## config.mk

```make
export PLATFORM = asap7
export DESIGN_NAME = crc8_update
export DESIGN_NICKNAME = d
export VERILOG_FILES = /design/src/rtl/crc8_update.sv
export SDC_FILE = /design/constraint.sdc
export NUM_CORES = 1
export LEC_CHECK = 0
export CORE_AREA = 0.5 0.5 4.6 4.8
export CORNER = BC
export DETAILED_ROUTE_END_ITERATION = 6
export DIE_AREA = 0 0 5.1 5.3
export DONT_BUFFER_PORTS = 1
export GPL_TIMING_DRIVEN = 0
export PLACE_DENSITY_LB_ADDON = 0.05
export SLEW_MARGIN = 15
export SYNTH_ARGS = -nofsm -noshare
export SYNTH_HDL_FRONTEND = slang
export SYNTH_SLANG_ARGS = --single-unit
export TNS_END_PERCENT = 100
```

## constraint.sdc

```tcl
# times in ps, capacitances in fF
create_clock -name vclk -period 161
set_clock_uncertainty 5 [all_clocks]
set_input_delay 16.1 -clock vclk [all_inputs]
set_output_delay 16.1 -clock vclk [all_outputs]
set_load 5 [all_outputs]
```

## src/rtl/crc8_update.sv

```systemverilog
// One-byte CRC-8 step, MSB-first, non-reflected; purely combinational.
module crc8_update #(
  parameter logic [7:0] POLYNOMIAL = 8'h07
) (
  input  logic [7:0] crc,
  input  logic [7:0] data,
  output logic [7:0] next_crc
);

  logic [8:0][7:0] stage;

  assign stage[0] = crc ^ data;

  for (genvar i = 0; i < 8; i++) begin : g_bit
    assign stage[i+1] = stage[i][7] ? ({stage[i][6:0], 1'b0} ^ POLYNOMIAL)
                                    : {stage[i][6:0], 1'b0};
  end

  assign next_crc = stage[8];

endmodule

```

==> out/results.txt <==
largest net degree at the start of global routing -> 4
share of layout cells above drive strength 1 -> 0.238
syn nets -> 37
CP max stage delay -> 32 ps
Vias per Instance -> 2.90
first-pass GRT wire length -> 71 um
ranking of synthesized cells by area -> XNOR2x1 39%, XOR2x1 39%, XNOR2x2 18%
CP Launch Type -> primary input
placed cells -> 51
Max VDD drop -> 0.00273 V
WP buf/inv -> 0
grt ovf -> 0
Worst path slowest cell -> XOR2x2
CP Class -> in2out
M3 Use GR -> 0.0343
WP depth -> 3
Leak -> 0.00321 uW
most area-hungry cell type in the Yosys netlist -> XNOR2x1
sequential cells -> 0
PD cells -> 26,100 nW/um^2
post-synth top area share -> 0.389
DRC -> 0
post-CTS resize count -> 0
count of cell types in the netlist -> 4
Final period util -> 0.713
critical-path maximum fanout -> 2
Routed WL per cell -> 0.902 um
Max-Cap Viols -> 0
unrepaired setup endpoints after global routing -> false
final setup TNS -> 0 ps
M2 GRT Util -> 0.0344
vias -> 148
final net count -> 39
Post-Synthesis Cells -> 21
crit path from -> data[5]
Hold Buf Count CTS -> 0
worst slew pin tran -> 40.7 ps
Core ar. -> 16.4 um^2
Top delay family on crit path -> XOR/XNOR gates
First-pass DRT Iterations -> 2
Vert. Die Dim -> 5.30 um
area grow syn2layout -> 24.3%
number of global-route vias before repair -> 217
initial core utilization -> 0.220
crit path capture type -> primary output
HP Class -> in2out
post-route insts no fill -> 51
Cell Rows -> 15
DRT iter0 DRCs -> 1
status -> completed
ANT nets after route -> 0
Pins Over Slew Limit -> 0
Detail Placement HPWL -> 49.3 um
syn avg cell area -> 0.171 um^2
Antenna Cells -> 0
Slew HR -> 0.873
Seq/Total Area, Yosys -> 0
# IOs -> 24
clock buffers -> 0
GRT M4 Usage -> 0.0195
final hold viol count -> 0
critical path endpoint -> next_crc[7]
Port Buffer Count -> 0
sequential standard cell area -> 0 um^2
# setup viols final -> 0
busiest grt layer -> M2
Critical Path RT -> 140 ps
Die Wd -> 5.10 um
Synth Cell Area -> 3.60 um^2
Max Clk Rate -> 8710 MHz
final wirelength -> 46 um
fin crit period -> 115 ps
Post-synth top cells -> 8 x XNOR2x1, 8 x XOR2x1, 4 x XNOR2x2, 1 x XOR2x2
Placer Congestion -> 0.504
post-CTS setup buffers -> 0
Die Area -> 27.0 um^2
critical-path cell list -> XNOR2x1 -> XOR2x2 -> XOR2x1
YS warnings -> 1
Data arrival, critical path -> 94 ps
GRT Util Overall -> 0.0213
-- placed cells by master (no fill, tap or decap) --
| cell type | netlist | layout |
|---|---|---|
| XNOR2x1 | 8 | 8 |
| XNOR2x2 | 4 | 4 |
| XOR2x1 | 8 | 8 |
| XOR2x2 | 1 | 1 |
-- worst min path at each step --
stage | start | endpoint | slack (ps) | cells after the start
4_1_cts | data[4] | next_crc[6] | 54 | 2
3_5_place_dp | data[4] | next_crc[6] | 54 | 2
5_1_grt | data[4] | next_crc[6] | 54 | 2
3_3_place_gp | data[4] | next_crc[6] | 54 | 2
6_report | data[4] | next_crc[6] | 54 | 2
2_1_floorplan | data[4] | next_crc[6] | 53 | 2
-- per-layer routing --
layer,part of all wire,up-vias,wire (um)
M4,0.20,12,9
M3,0.37,24,17
M2,0.22,72,10
M6,0,0,0
M5,0.17,0,8
M7,0,-,0
M1,-,40,-
-- cell type report --
cell class	count	area (um^2)
Fill cell	86	11.9
Tap cell	30	0.875
Multi-Input combinational cell	21	3.60
-- report_power, final --
part	total [uW]	switching (uW)	internal [uW]
clock network	0	0	0
logic	117	72.2	44.5
registers	0	0	0
-- kinds of logic after synthesis --
family	share of synthesized area
xor+xnor	1.00
-- stage by stage --
stage	worst slack, ps	hold slack (ps)	cell area (um^2)	utilization	total power [uW]
final	46.2	53.5	4.48	0.273	117
after global routing	44.0	54.4	4.48	0.273	121
after CTS	45.6	53.7	4.48	0.273	118
after detailed placement	45.7	53.7	4.48	0.273	118
after global placement	45.7	53.7	4.48	0.273	118
after floorplan	47.5	52.6	3.60	-	114
Note: power is estimated with default switching activity, not from simulation.
